### src/rtl/musa_loader_pkg.sv
// musa_loader_pkg: loader FSM states and command byte encodings.
package musa_loader_pkg;
    typedef enum logic [1:0] {S_CMD, S_HDR, S_DATA, S_CSUM} state_t;
    localparam logic [7:0] CMD_LOAD_I = 8'h01;
    localparam logic [7:0] CMD_LOAD_D = 8'h02;
    localparam logic [7:0] CMD_RUN    = 8'h03;
    function automatic logic is_load(input logic [7:0] b);
        return b == CMD_LOAD_I || b == CMD_LOAD_D;
    endfunction
endpackage

### src/rtl/musa_prog_loader_if.sv
// musa_prog_loader_if: host byte stream in, memory write port and core control out.
interface musa_prog_loader_if #(parameter int ADDR_WIDTH = 16, parameter int DATA_WIDTH = 32);
    logic [7:0]            in_data;
    logic                  in_valid;
    logic                  in_ready;
    logic                  imem_we;
    logic                  dmem_we;
    logic [ADDR_WIDTH-1:0] mem_addr;
    logic [DATA_WIDTH-1:0] mem_wdata;
    logic                  cpu_rst_n;
    logic                  busy;
    logic                  err;
    modport master (output in_data, in_valid,
                    input in_ready, imem_we, dmem_we, mem_addr, mem_wdata, cpu_rst_n, busy, err);
    modport slave (input in_data, in_valid,
                   output in_ready, imem_we, dmem_we, mem_addr, mem_wdata, cpu_rst_n, busy, err);
endinterface

### src/rtl/musa_word_packer.sv
// musa_word_packer: assembles big-endian words from bytes, pulses word_valid the cycle after byte 4.
module musa_word_packer #(parameter int DATA_WIDTH = 32) (
    input  logic                  clk,
    input  logic                  rst,
    input  logic                  byte_valid,
    input  logic [7:0]            byte_in,
    output logic                  word_last,
    output logic                  word_valid,
    output logic [DATA_WIDTH-1:0] word
);
    logic [DATA_WIDTH-9:0] sh;
    logic [1:0]            bc;
    assign word_last = bc == 2'd3;
    always_ff @(posedge clk) begin
        if (rst) begin
            sh         <= '0;
            bc         <= '0;
            word_valid <= 1'b0;
            word       <= '0;
        end else begin
            word_valid <= byte_valid && word_last;
            if (byte_valid) begin
                sh <= {sh[DATA_WIDTH-17:0], byte_in};
                bc <= bc + 2'd1;
                if (word_last) word <= {sh, byte_in};
            end
        end
    end
endmodule

### src/rtl/musa_prog_loader.sv
// musa_prog_loader: parses load/run byte frames and writes imem/dmem while holding the core in reset.
// Optional trailing XOR checksum byte enabled by defining MUSA_LOADER_CSUM_EN.
module musa_prog_loader
    import musa_loader_pkg::*;
#(
    parameter int DATA_WIDTH = 32,
    parameter int ADDR_WIDTH = 16,
    parameter int CNT_WIDTH  = 16
) (
    input logic              clk,
    input logic              rst,
    musa_prog_loader_if.slave bus
);
`ifdef MUSA_LOADER_CSUM_EN
    localparam state_t S_END = S_CSUM;
    logic [7:0] csum;
`else
    localparam state_t S_END = S_CMD;
`endif
    state_t                state, state_n;
    logic [1:0]            hcnt;
    logic [23:0]           hdr;
    logic [ADDR_WIDTH-1:0] waddr;
    logic [CNT_WIDTH-1:0]  cnt;
    logic                  is_d, run, err, acc, word_last, word_valid;
    logic [15:0]           hdr_cnt;
    assign acc           = bus.in_valid;
    assign hdr_cnt       = {hdr[7:0], bus.in_data};
    assign bus.in_ready  = 1'b1;
    assign bus.imem_we   = word_valid && !is_d;
    assign bus.dmem_we   = word_valid && is_d;
    assign bus.cpu_rst_n = !rst && run;
    assign bus.busy      = state != S_CMD;
    assign bus.err       = err;
    musa_word_packer #(.DATA_WIDTH(DATA_WIDTH)) u_packer (
        .clk       (clk),
        .rst       (rst),
        .byte_valid(acc && state == S_DATA),
        .byte_in   (bus.in_data),
        .word_last (word_last),
        .word_valid(word_valid),
        .word      (bus.mem_wdata)
    );
    always_comb begin
        state_n = state;
        case (state)
            S_CMD:  if (acc && is_load(bus.in_data)) state_n = S_HDR;
            S_HDR:  if (acc && hcnt == 2'd3) state_n = hdr_cnt == '0 ? S_END : S_DATA;
            S_DATA: if (acc && word_last && cnt == CNT_WIDTH'(1)) state_n = S_END;
            default: if (acc) state_n = S_CMD;
        endcase
    end
    always_ff @(posedge clk) begin
        if (rst) begin
            state    <= S_CMD;
            hcnt     <= '0;
            hdr      <= '0;
            waddr    <= '0;
            cnt      <= '0;
            is_d     <= 1'b0;
            run      <= 1'b0;
            err      <= 1'b0;
            bus.mem_addr <= '0;
`ifdef MUSA_LOADER_CSUM_EN
            csum     <= '0;
`endif
        end else begin
            state <= state_n;
            if (acc) begin
                case (state)
                    S_CMD: begin
                        // loads re-halt the core; RUN releases it; anything else is flagged
                        if (is_load(bus.in_data)) begin
                            is_d <= bus.in_data == CMD_LOAD_D;
                            run  <= 1'b0;
                            err  <= 1'b0;
`ifdef MUSA_LOADER_CSUM_EN
                            csum <= '0;
`endif
                        end else if (bus.in_data == CMD_RUN) begin
                            run <= 1'b1;
                            err <= 1'b0;
                        end else err <= 1'b1;
                    end
                    S_HDR: begin
                        hcnt <= hcnt + 2'd1;
                        hdr  <= {hdr[15:0], bus.in_data};
                        if (hcnt == 2'd3) begin
                            waddr <= ADDR_WIDTH'(hdr[23:8]);
                            cnt   <= CNT_WIDTH'(hdr_cnt);
                        end
                    end
                    S_DATA: begin
`ifdef MUSA_LOADER_CSUM_EN
                        csum <= csum ^ bus.in_data;
`endif
                        if (word_last) begin
                            bus.mem_addr <= waddr;
                            waddr        <= waddr + ADDR_WIDTH'(1);
                            cnt          <= cnt - CNT_WIDTH'(1);
                        end
                    end
                    default: begin
`ifdef MUSA_LOADER_CSUM_EN
                        if (bus.in_data != csum) err <= 1'b1;
`endif
                    end
                endcase
            end
        end
    end
endmodule
### src/flat_wrapper.sv
// flat-port wrapper written by rule: the top's interface ports become plain ports
module musa_prog_loader_flat import musa_loader_pkg::*;
#(
    parameter int DATA_WIDTH = 32,
    parameter int ADDR_WIDTH = 16,
    parameter int CNT_WIDTH  = 16
)
  (clk, rst, bus_in_data, bus_in_valid, bus_in_ready, bus_imem_we, bus_dmem_we, bus_mem_addr, bus_mem_wdata, bus_cpu_rst_n, bus_busy, bus_err);
  musa_prog_loader_if #(.ADDR_WIDTH(ADDR_WIDTH), .DATA_WIDTH(DATA_WIDTH)) bus_i ();
  input logic clk;
  input logic rst;
  input wire logic [$bits(bus_i.in_data)-1:0] bus_in_data;
  input wire logic [$bits(bus_i.in_valid)-1:0] bus_in_valid;
  output wire logic [$bits(bus_i.in_ready)-1:0] bus_in_ready;
  output wire logic [$bits(bus_i.imem_we)-1:0] bus_imem_we;
  output wire logic [$bits(bus_i.dmem_we)-1:0] bus_dmem_we;
  output wire logic [$bits(bus_i.mem_addr)-1:0] bus_mem_addr;
  output wire logic [$bits(bus_i.mem_wdata)-1:0] bus_mem_wdata;
  output wire logic [$bits(bus_i.cpu_rst_n)-1:0] bus_cpu_rst_n;
  output wire logic [$bits(bus_i.busy)-1:0] bus_busy;
  output wire logic [$bits(bus_i.err)-1:0] bus_err;
  assign bus_i.in_data = bus_in_data;
  assign bus_i.in_valid = bus_in_valid;
  assign bus_in_ready = bus_i.in_ready;
  assign bus_imem_we = bus_i.imem_we;
  assign bus_dmem_we = bus_i.dmem_we;
  assign bus_mem_addr = bus_i.mem_addr;
  assign bus_mem_wdata = bus_i.mem_wdata;
  assign bus_cpu_rst_n = bus_i.cpu_rst_n;
  assign bus_busy = bus_i.busy;
  assign bus_err = bus_i.err;
  musa_prog_loader #(.DATA_WIDTH(DATA_WIDTH), .ADDR_WIDTH(ADDR_WIDTH), .CNT_WIDTH(CNT_WIDTH)) u_core (.clk(clk), .rst(rst), .bus(bus_i));
endmodule
### config.mk
export PLATFORM = asap7
export DESIGN_NAME = musa_prog_loader_flat
export DESIGN_NICKNAME = d
export VERILOG_FILES = /design/src/rtl/musa_loader_pkg.sv /design/src/rtl/musa_prog_loader_if.sv /design/src/rtl/musa_word_packer.sv /design/src/rtl/musa_prog_loader.sv /design/src/flat_wrapper.sv
export SDC_FILE = /design/constraint.sdc
export NUM_CORES = 1
export LEC_CHECK = 0
export ABC_AREA = 1
export BUFFER_PORTS_ARGS = -buffer_cell BUFx4_ASAP7_75t_R
export CORE_ASPECT_RATIO = 0.6
export CORE_UTILIZATION = 45
export CORNER = BC
export CTS_BUF_LIST = BUFx8_ASAP7_75t_R
export DETAILED_ROUTE_END_ITERATION = 16
export PLACE_DENSITY = 0.66
export SKIP_CTS_REPAIR_TIMING = 1
export SYNTH_ARGS = -nofsm -noshare
export SYNTH_HDL_FRONTEND = slang
export SYNTH_SLANG_ARGS = --single-unit
### constraint.sdc
# times in ps, capacitances in fF
create_clock -name clk -period 572 [get_ports clk]
set_clock_uncertainty 20 [all_clocks]
set_input_delay 114.4 -clock clk [delete_from_list [all_inputs] [get_ports clk]]
set_output_delay 114.4 -clock clk [all_outputs]
set_load 3 [all_outputs]
== After elaboration in Yosys (flattened, before gate mapping) ==
Index checks and enable logic that the tools add are counted.

* $add $sub $neg: 4
* Equal/unequal tests: 13
* Multiplexer cells: 16
* Reductions and logical operators: 26

{| class="wikitable"
|+ Operators by type and width
! cell !! count
|-
| $mux W16 || 4
|-
| $pmux W16 S2 || 2
|-
| $add A16 B1 Y16 const B || 1
|-
| $eq A16 B1 Y1 const B || 1
|-
| $eq A8 B2 Y1 const B || 2
|-
| $logic_not A16 Y1 || 1
|-
| $sub A16 B1 Y16 const B || 1
|-
| $mux W2 || 5
|-
| $logic_and A1 B1 Y1 || 9
|-
| $reduce_and A3 Y1 || 3
|-
| $eq A8 B1 Y1 const B || 1
|-
| $reduce_and A4 Y1 || 2
|-
| $eq A2 B2 Y1 const B || 3
|-
| $ne A2 B1 Y1 const B || 3
|-
| $pmux W2 S3 || 1
|-
| $reduce_and A2 Y1 || 3
|-
| $reduce_bool A2 Y1 || 3
|-
| $add A2 B1 Y2 const B || 2
|-
| $mux W1 || 4
|-
| $ne A2 B2 Y1 const B || 2
|-
| $reduce_bool A4 Y1 || 1
|-
| $eq A2 B1 Y1 const B || 1
|-
| $logic_not A1 Y1 || 2
|-
| $logic_not A2 Y1 || 1
|-
| $logic_or A1 B1 Y1 || 1
|}

* Register bits: 138
* Input port bits: 11
* Output and inout bits: 54
* Word-level logic and storage cells: 72

== Logic depth before layout (Yosys ltp) ==
Gate-level depths: netlist (run 1).

* Depth in word-level cells: 5
* Gate-level depth with buffers: 10
* Gate-level depth less buffers: 9

== Hierarchy ==
Synthesis (run 1) repeated with hierarchy kept, for this count alone.

* Cell total of the unflattened synthesis: 813
* Area total of the unflattened synthesis: 103.751 um^2

{| class="wikitable"
|+ By module, submodules not included
! module !! instances !! cells each !! area each (um^2) !! seq. area each (um^2)
|-
| musa_prog_loader || 1 || 517 || 62.942 || 23.036
|-
| musa_word_packer || 1 || 296 || 40.809 || 17.204
|}

== Least setup slack after synthesis (run 1) ==
Ideal clock, no wire load.

* Path kind: input -> output
* Start: input rst
* End: output bus_cpu_rst_n
* Arrival time: 182.3 ps
* Required time: 437.6 ps
* Slack: 255.3 ps
* Cell stages on the path: 3
* Path buffers: 2
* Cell sequence: BUFx2 -> BUFx2 -> NOR2x1

* Longest elaborated chain between the ends: 2

{| class="wikitable"
|+ RTL lines
! what !! line !! text
|-
| start: declaration || flat_wrapper.sv:11 || <nowiki>input logic rst;</nowiki>
|-
| $logic_not A1 Y1 || musa_prog_loader.sv:32 || <nowiki>assign bus.cpu_rst_n = !rst && run;</nowiki>
|-
| $logic_and A1 B1 Y1 || musa_prog_loader.sv:32 ||
|-
| end: declaration || flat_wrapper.sv:19 || <nowiki>output wire logic [$bits(bus_i.cpu_rst_n)-1:0] bus_cpu_rst_n;</nowiki>
|}

Every way passes these cells.

== Final worst setup path (run 1) ==
* Start: register u_core.state[1]
* End: register, netlist name u_core.bus.mem_addr[4]

* Longest elaborated chain between the ends: 2

{| class="wikitable"
|+ RTL lines
! what !! line !! text
|-
| start: declaration || musa_prog_loader.sv:20 || <nowiki>state_t state, state_n;</nowiki>
|-
| start signal: assignment || musa_prog_loader.sv:68 || <nowiki>state <= state_n;</nowiki>
|-
| $eq A2 B2 Y1 || musa_prog_loader.sv:70 || <nowiki>case (state)</nowiki>
|-
| $reduce_and A3 Y1 (no line) || - ||
|}

Every way passes these cells.
A chain may end at the register's enable or synchronous reset.

==> metrics.txt, run 1 <==
io pins 65; Final Critical Period 383 ps; crit end category flip-flop; post-synthesis instance total 708; share of cells above drive strength 1 26.7%; Max-cap violations 0; worst endpoint required time 597 ps; Worst Setup Slack, final 189 ps; CTS HTree Levels 4; Congestion Overflow GR 0; Worst-path clk slew 13 ps; DRT Wirelength 1.82 mm; DP HPWL 1.25 mm; combinational share of power 3.1%; drt drc 0; CTS sink cnt 138; Die Footprint 267 µm²; Synth Area per Inst 0.130 µm²; Area Growth Syn to Fin 11.0%; Fmax 2610 MHz; largest net degree at the start of global routing 50; Int Power 0.532 mW; Tcrit/Tclk final 66.9%; Root Buffer BUFx8; Chip Height 13.1 µm; TritonCTS clock tree done; die width 20.4 µm; Worst slew margin 35.7%; #FFs+latches synth 138; Final setup viols 0; Mapped Area 91.7 µm²; most frequent cells in the layout DFFHQNx1 (138), INVx1 (125), OA21x2 (74); Hold WC Path Type flip-flop to flip-flop; CP arrival 407 ps; Initial DRT Pass Iterations 4; Longest Clk Path Bufs 2; Cell variety after synth 35; clock share of power 44.3%; final-stage net count 763; row count 40; Routed Antenna Nets 0; register area 40.2 µm²; Fill cells 1,014; sequential fraction of the synthesis area 43.9%; crit path kind flip-flop to flip-flop; status completed; Final GP Congestion 0.559; setup TNS 0 ps; unrepaired setup endpoints after global routing false; Seq pwr share 52.7%; final hold violations 0; vias per inst 7.31; largest fanout on the critical path 49; PD cells 6810 nW/µm²; IO buf count 63; area of the core 198 µm²; dpl ws 177 ps; most common cell after layout, fill and taps aside DFFHQNx1; Worst-Skew Late Latency 48 ps; Vias 6,180; Worst setup SP type flip-flop; Sw Share 23.2%; Slew Viols, Final 0; ANT cells 0; Syn. warnings 1; initial core utilization 46.3%; first-pass GRT wire length 2.88 mm; maximum VDD drop 2010 µV; Tightest Pin Transition 206 ps; initial DRC count 176; Static Leak 65.2 nW; Synth Net Count 719; CTS buffer count 17; area taken by multi-input logic gates 42.6 µm²; Psw 0.161 mW; GRT Util Overall 8.70%; vias in the first global route 5,715; WL/cell 2.16 µm
==> cell usage after synthesis (all sizes together) <==
| library cell | number | area (µm²) |
|---|---|---|
| OAI22 | 1 | 0.146 |
| OAI21 | 28 | 3.27 |
| AOI211 | 3 | 0.525 |
| INV | 127 | 5.63 |
| NAND2 | 54 | 4.90 |
| AND3 | 7 | 0.612 |
| OR5 | 1 | 0.117 |
| AOI21 | 46 | 5.37 |
| NOR2 | 42 | 3.73 |
| AO32 | 1 | 0.117 |
| OR3 | 1 | 0.0875 |
| AO221 | 1 | 0.146 |
| OA21 | 74 | 7.55 |
| OA211 | 6 | 0.700 |
| AND4 | 6 | 0.612 |
| AND2 | 15 | 1.31 |
| AO21 | 46 | 4.02 |
| NAND3 | 6 | 0.962 |
| OR4 | 3 | 0.306 |
| XNOR2 | 1 | 0.160 |
| DFFHQN | 138 | 40.2 |
| NOR3 | 3 | 0.481 |
| AOI221 | 3 | 0.612 |
| AO22 | 49 | 6.43 |
| BUF | 41 | 3.22 |
| XOR2 | 1 | 0.160 |
| TIEHI | 1 | 0.0437 |
| OR2 | 3 | 0.262 |
==> power groups by stage <==
stage | sequential, mW | clock (mW) | combinational (mW)
floorplan | 0.377 | 0 | 0.0166
global placement | 0.377 | 0 | 0.0211
detailed placement | 0.377 | 0 | 0.0213
CTS | 0.365 | 0.309 | 0.0213
global route | 0.365 | 0.322 | 0.0222
finish | 0.365 | 0.307 | 0.0213
==> flip-flops by register name (all words and copies together), names as in the netlist, 2 cells and up <==
name,cells
u_core.bus.mem_addr,16
u_core.hdr,24
u_core.waddr,16
u_core.u_packer.bc,2
u_core.hcnt,2
u_core.u_packer.word,32
u_core.cnt,16
u_core.u_packer.sh,24
u_core.state,2
==> kinds of logic after synthesis <==
kind of cell              after synthesis  synth area share (%)
AOI/OAI and AO/OA                     258                  31.5
buffers and inverters                 168                  9.65
and+or+nand+nor                       141                  14.6
DFF                                   138                  43.9
xor gates and xnor gates                2                 0.350
other                                   1                0.0477
==> area by class of cell <==
class	instances	share of cell area (%)
multi-input combinational	401	41.8
sequential	138	39.5
timing repair buffer	66	6.57
inverter	127	5.53
clock buffer	19	3.27
tap	80	2.29
clock inverter	13	0.931
tie	1	0.0430
==> metrics by stage <==
stage / util, % / area, µm² / std cells / total power, mW / hold WS [ps]
after floorplan: - / 91.7 / 708 / 0.393 / 14.8
after global placement: 49.2 / 97.5 / 813 / 0.398 / 16.2
after detailed placement: 49.2 / 97.5 / 813 / 0.398 / 16.5
after CTS: 51.3 / 102 / 845 / 0.696 / 16.8
after global routing: 51.3 / 102 / 845 / 0.708 / 18.0
final: 51.3 / 102 / 845 / 0.693 / 16.7
==> layer usage <==
metal	track usage [%]	routed length (µm)
M2	21.8	817
M3	14.8	760
M4	3.97	200
M5	2.34	42
M6	0	0
M7	0	0
==> worst max-delay path, stage by stage, from the launching register on <==
cell and delay, ps:
DFFHQNx1 51, INVx3 15, NAND2x2 56, NOR2x2 64, NAND2x2 32, NOR2x1 84
AO22x1 40
==> worst paths after layout <==
| path | startpoint | end | slack [ps] | cells after the start |
|---|---|---|---|---|
| worst max-delay path | u_core.state[1] | u_core.bus.mem_addr[4] | 189 | 6 |
| worst min-delay path | u_core.hdr[18] | u_core.hdr[18] | 17 | 1 |
| worst max register to register | u_core.state[1] | u_core.bus.mem_addr[4] | 189 | 6 |
| worst min register to register | u_core.hdr[18] | u_core.hdr[18] | 17 | 1 |
No activity file was read; power rests on OpenSTA's default activity.
==> inputs of run 2 (changes only) <==
--- a/config.mk
+++ b/config.mk
@@ -12,7 +12,7 @@
 export CORNER = BC
 export CTS_BUF_LIST = BUFx8_ASAP7_75t_R
 export DETAILED_ROUTE_END_ITERATION = 16
-export PLACE_DENSITY = 0.66
+export PLACE_DENSITY = 0.68
 export SKIP_CTS_REPAIR_TIMING = 1
 export SYNTH_ARGS = -nofsm -noshare
 export SYNTH_HDL_FRONTEND = slang
==> constraint.sdc (replaced) <==
# times in ps, capacitances in fF
create_clock -name clk -period 340 [get_ports clk]
set_clock_uncertainty 20 [all_clocks]
set_input_delay 68 -clock clk [delete_from_list [all_inputs] [get_ports clk]]
set_output_delay 68 -clock clk [all_outputs]
set_load 3 [all_outputs]
==> run 2 against run 1 <==
Compared with the run above:
- via count is 0.40% lower
- worst setup slack worse by 130 ps
- sequential power grew 68%
- non-clock buffer count rose by 6
- register-to-register slack got worse by 130 ps
- count of clock-buffer cells in the layout is 1 lower
- largest power group unchanged
- cell area increased by 0.84%
- sequential share of layout area down 0.33 points
- sequential cell count is the same
==> metrics.txt, run 2 (synthesized netlist as in run 1, its figures left out) <==
status completed; TritonCTS clock tree done; Final GP Congestion 0.546 (-2.4%); Worst slew margin 60.3% (+25 points); initial DRC count 140 (-20%); largest net degree at the start of global routing 50 (unchanged); DP HPWL 1.26 mm (+0.35%); Largest Register u_core.u_packer.word; Longest Clk Path Bufs 2 (unchanged); vias in the first global route 5,681 (-0.59%); Hold WC Path Type flip-flop to flip-flop; CTS buffer count 17 (unchanged); area of the core 198 µm² (unchanged); Tightest Pin Transition 127 ps (-78.6 ps); IO buf count 63 (unchanged); crit path kind flip-flop to flip-flop; largest fanout on the critical path 26 (-47%); first-pass GRT wire length 2.84 mm (-1.3%); final-stage net count 769 (+0.79%); Fmax 3560 MHz (+36%); PD cells 11,500 nW/µm² (+68%); vias per inst 7.23 (-1.1%); Static Leak 66.1 nW (+1.4%); Die Footprint 267 µm² (unchanged); Area Growth Syn to Fin 11.9%; area taken by multi-input logic gates 42.6 µm² (unchanged); Routed Antenna Nets 0 (unchanged); die width 20.4 µm (unchanged); row count 40 (unchanged); CP arrival 300 ps (-108 ps); Slew Viols, Final 0 (unchanged); Chip Height 13.1 µm (unchanged); setup TNS 0 ps (unchanged); DRT Wirelength 1.79 mm (-1.6%); maximum VDD drop 4260 µV (+110%); Vias 6,155 (-0.40%); Root Buffer BUFx8; worst endpoint required time 359 ps (-237 ps); Fill cells 980 (-3.4%); initial core utilization 46.3% (unchanged); max FFs per register 32 (unchanged); final hold violations 0 (unchanged); Final Critical Period 281 ps (-102 ps); io pins 65 (unchanged); crit end category flip-flop; unrepaired setup endpoints after global routing false; register area 40.2 µm² (unchanged); Worst setup SP type flip-flop; most common cell after layout, fill and taps aside DFFHQNx1; share of cells above drive strength 1 27.4% (+0.70 points); Worst-path clk slew 14 ps (about the same); Max-cap violations 0 (unchanged); biggest regs u_core.u_packer.word: 32 flops, u_core.hdr: 24 flops, u_core.u_packer.sh: 24 flops; WL/cell 2.10 µm (-2.3%); CTS sink cnt 138 (unchanged); ANT cells 0 (unchanged); drt drc 0 (unchanged); GRT Util Overall 8.53% (-0.16 points); total power 1.18 mW (+70%); Worst-Skew Late Latency 49 ps (about the same); Tcrit/Tclk final 82.6% (+16 points); CTS HTree Levels 4 (unchanged); Initial DRT Pass Iterations 4 (unchanged); most frequent cells in the layout DFFHQNx1 (138), INVx1 (124), OA21x2 (74); Congestion Overflow GR 0 (unchanged); Final setup viols 0 (unchanged)
[run 2: stage by stage]
| step | setup WS, ps | hold slack [ps] | utilization (%) | instances | cell area [µm²] |
|---|---|---|---|---|---|
| 2_1_floorplan | 110 | 14.8 | - | 708 | 91.7 |
| 3_3_place_gp | 44.3 | 16.2 | 49.5 | 819 | 98.1 |
| 4_1_cts | 67.4 | 17.1 | 51.8 | 851 | 103 |
| 6_report | 59.3 | 16.9 | 51.8 | 851 | 103 |
| 5_1_grt | 52.4 | 18.2 | 51.8 | 851 | 103 |
| 3_5_place_dp | 41.8 | 16.8 | 49.5 | 819 | 98.1 |
[run 2: metal layers]
metal / up-vias / wire, µm / GRT usage, %
M4: 47 / 182 / 3.44
M7: - / 0 / 0
M2: 3348 / 832 / 22.0
M1: 2430 / - / -
M5: 0 / 40 / 2.39
M3: 330 / 737 / 14.3
M6: 0 / 0 / 0
[run 2: cell type report]
type                       count  area share, %
multi-input combinational    401           41.5
sequential                   138           39.2
timing repair buffer          72           7.09
inverter                     127           5.48
clock buffer                  18           3.07
tap                           80           2.27
clock inverter                14           1.36
tie                            1         0.0426
[run 2: worst paths after layout]
kind                                      start                     end  slack [ps]  cells past startpoint
worst max-delay path            u_core.state[1]  u_core.u_packer.sh[11]          59                      7
worst min-delay path             u_core.hdr[18]          u_core.hdr[18]          17                      1
worst max register to register  u_core.state[1]  u_core.u_packer.sh[11]          59                      7
worst min register to register   u_core.hdr[18]          u_core.hdr[18]          17                      1
[run 2: report_power, final]
group	leakage (nW)	switching [mW]	internal, mW
Clock	3.62	0.264	0.263
Combinational	39.7	0.0230	0.0130
Sequential	22.8	0.000557	0.613
Total	66.1	0.287	0.889
[run 2: critical path: stages, from the launching register on]
cell and delay (ps):
DFFHQNx1 52, INVx3 15, NAND2x2 15, NOR2x2 13
BUFx3 27, INVx1 67, OA21x2 32, OA21x2 16
==> inputs of run 3 (changes only) <==
--- a/config.mk
+++ b/config.mk
@@ -5,14 +5,14 @@
 export SDC_FILE = /design/constraint.sdc
 export NUM_CORES = 1
 export LEC_CHECK = 0
-export ABC_AREA = 1
+export ABC_AREA = 0
 export BUFFER_PORTS_ARGS = -buffer_cell BUFx4_ASAP7_75t_R
 export CORE_ASPECT_RATIO = 0.6
 export CORE_UTILIZATION = 45
 export CORNER = BC
 export CTS_BUF_LIST = BUFx8_ASAP7_75t_R
 export DETAILED_ROUTE_END_ITERATION = 16
-export PLACE_DENSITY = 0.68
+export PLACE_DENSITY = 0.66
 export SKIP_CTS_REPAIR_TIMING = 1
 export SYNTH_ARGS = -nofsm -noshare
 export SYNTH_HDL_FRONTEND = slang
==> constraint.sdc (replaced) <==
# times in ps, capacitances in fF
create_clock -name clk -period 280 [get_ports clk]
set_clock_uncertainty 20 [all_clocks]
set_input_delay 56 -clock clk [delete_from_list [all_inputs] [get_ports clk]]
set_output_delay 56 -clock clk [all_outputs]
set_load 3 [all_outputs]
==> run 3 against run 2 <==
Compared with the run above:
- worst hold slack lost 0.33 ps
- global-route usage grew 0.19 points
- non-clock buffer count grew 10
- sequential cell count is the same
- cell area grew 0.43%
- core utilization shrank 0.084 points
- sequential share of layout area shrank 0.17 points
- critical endpoint is now u_core.waddr[13]
- largest power group unchanged
==> metrics.txt, run 3 <==
CTS buffer count 17 (unchanged); Worst Path Buf+Inv 2 (-1); worst endpoint required time 294 ps (-65 ps); CP Launch Point u_core.state[1]; Final GP Congestion 0.556 (+1.9%); Static Leak 72.5 nW (+9.7%); maximum VDD drop 5310 µV (+25%); IO buf count 63 (unchanged); Worst-path clk slew 12 ps (-2 ps); largest fanout on the critical path 20 (-23%); Worst-Skew Late Latency 47 ps (about the same); io pins 65 (unchanged); Slew Viols, Final 0 (unchanged); share of cells above drive strength 1 33.3% (+5.9 points); PD cells 13,600 nW/µm² (+19%); final-stage net count 773 (+0.52%); Cell variety after synth 36 (+2.9%); slowest stage cell, crit path DFFHQNx1; Final setup viols 0 (unchanged); Worst slew margin 61.4% (+1.2 points); unrepaired setup endpoints after global routing false; critical path's top delay family buffers and inverters; Initial DRT Pass Iterations 4 (unchanged); biggest regs u_core.u_packer.word: 32 flops, u_core.hdr: 24 flops, u_core.u_packer.sh: 24 flops; largest net degree at the start of global routing 54 (+8.0%); Mapped Area 92.6 µm² (+0.91%); TritonCTS clock tree done; r2r setup slk 24 ps (-35 ps); Largest Register u_core.u_packer.word; share of synthesized flip-flops with an asynchronous set or reset 0% (unchanged); Hold WC Path Type input port to flip-flop; Largest stage delay, worst path 61 ps (-6 ps); setup TNS 0 ps (unchanged); DP HPWL 1.32 mm (+4.9%); total power 1.40 mW (+19%); Longest Clk Path Bufs 2 (unchanged); crit end category flip-flop; Fmax 3900 MHz (+9.6%); Root Buffer BUFx8; Hold Startpoint bus_in_data[0]; compound-gate portion of the synthesized area 25.5% (-6.0 points); CTS sink cnt 138 (unchanged); top post-synthesis cells by count DFFHQNx1 (138), NAND2x1 (108), INVx1 (103), OA211x2 (103); initial DRC count 294 (+110%); Synth Net Count 729 (+1.4%); Syn. warnings 1 (unchanged); vias per inst 7.60 (+5.1%); Worst path depth 6 (-1); most frequent cells in the layout DFFHQNx1 (138), NAND2x1 (108), INVx1 (103), OA211x2 (103), BUFx4 (63); Vias 6,452 (+4.8%); max FFs per register 32 (unchanged); simple logic cell fraction of the synthesized area 20.6% (+6.0 points); DRT Wirelength 1.85 mm (+3.4%); Die Footprint 269 µm² (+0.78%); worst setup path end u_core.waddr[13]; WL/cell 2.18 µm (+3.6%); first-pass GRT wire length 2.94 mm (+3.3%); Synth top area share 43.5% (-0.39 points); Area Growth Syn to Fin 11.4%; Synth Area per Inst 0.129 µm² (-0.50%); Worst Reg-to-Reg Cells 6 (-1); sequential fraction of the synthesis area 43.5% (-0.39 points); Final Critical Period 256 ps (-24.5 ps); synth top area cells DFFHQNx1 (43%), OA211x2 (13%), NAND2x1 (10%), INVx1 (4.9%), AO21x1 (4.4%); main flop type after synthesis DFFHQNx1; status completed; drt drc 0 (unchanged); Worst setup SP type flip-flop; #FFs+latches synth 138 (unchanged); CP arrival 270 ps (-30 ps); Chip Height 13.1 µm (+0.38%); Congestion Overflow GR 0 (unchanged); cell accounting for the most synthesized area DFFHQNx1; crit-path cells INVx1 -> AND2x2 -> BUFx6f -> OAI21x1 -> OA211x2 -> AOI211x1; row count 40 (unchanged); count leader, synth DFFHQNx1; CTS HTree Levels 4 (unchanged); FF-to-FF End u_core.waddr[13]; Tightest Pin Transition 123 ps (-3.71 ps); most common cell after layout, fill and taps aside DFFHQNx1; Adder-Cell Fraction of Synth Area 0% (unchanged); r2r startpoint u_core.state[1]; xor and xnor fraction of the mapped netlist area 0.693% (+0.34 points); Routed Antenna Nets 0 (unchanged); die width 20.5 µm (+0.41%); largest family of logic cells by synthesized area compound AO/OA/AOI/OAI gates; Tcrit/Tclk final 91.5% (+8.9 points); GRT Util Overall 8.73% (+0.19 points); final hold violations 0 (unchanged); crit path kind flip-flop to flip-flop; area of the core 199 µm² (+0.59%); vias in the first global route 5,771 (+1.6%); Max-cap violations 0 (unchanged); post-synthesis instance total 718 (+1.4%); ANT cells 0 (unchanged); initial core utilization 46.4% (+0.15 points)
==> run 3: cell types whose count changed after synthesis, sizes merged, moves of 6 or more <==
cell / previous run / this run
OA211: 6 / 103
AOI21: 46 / 14
OA21: 74 / 13
AO32: 1 / 8
OR3: 1 / 22
OR2: 3 / 12
AND2: 15 / 9
NOR2: 42 / 14
NAND2: 54 / 108
BUF: 41 / 57
OAI21: 28 / 10
INV: 127 / 104
AO22: 49 / 1
AND5: 0 / 9
==> run 3: per-stage QoR <==
stage                     hold slack (ps)  std cells  util, %  area, µm²  setup WS [ps]
after global placement               23.8        823     49.6       99.0           33.1
after detailed placement             23.9        823     49.6       99.0           28.4
final                                16.6        849     51.7        103           23.8
after floorplan                      21.6        718        -       92.6           47.4
after CTS                            15.4        849     51.7        103           25.9
after global routing                 15.1        849     51.7        103           19.2
==> run 3: power by group <==
group | total [mW] | internal [mW] | switching, mW
Combinational | 0.0360 | 0.0124 | 0.0235
Clock | 0.620 | 0.357 | 0.263
Sequential | 0.747 | 0.746 | 0.000631
==> run 3: logic make-up (layout without fill, tap and decap cells) <==
family,count (synthesis),count (layout)
buf+inv,161,212
simple gates,206,206
other cells,1,1
flops,138,138
xor+xnor,4,4
compound gates,208,208
==> run 3: final cells by class <==
type,instances,area (µm²)
flip-flops and latches,138,40.2
clock inverters,4,0.248
tie cells,1,0.0437
inverters,104,4.59
well taps,80,2.33
clock buffers,22,3.85
repair buffers,82,8.50
multi-input cells,418,43.3
fillers,982,96.4
==> run 3: worst reg2reg max path, stage delays in order (launching register included) <==
cell      delay, ps
DFFHQNx1         61
INVx1            37
AND2x2           46
BUFx6f           28
OAI21x1          11
OA211x2          29
AOI211x1         11
==> run 3: layer usage <==
layer  up-vias  wire length, µm  track usage, %
M7           -                0               0
M6           0                0               0
M5           0               30            1.78
M4          41              198            3.78
M3         394              756            14.0
M2        3483              866            23.6
M1        2534                -               -
==> run 3: how the worst min path moves through the flow <==
stage,slack [ps],cells past startpoint,end
global route,15,2,u_core.u_packer.sh[1]
floorplan,22,1,u_core.waddr[7]
CTS,15,3,u_core.is_d
detailed placement,24,1,u_core.waddr[7]
finish,17,3,u_core.is_d
global placement,24,1,u_core.waddr[7]
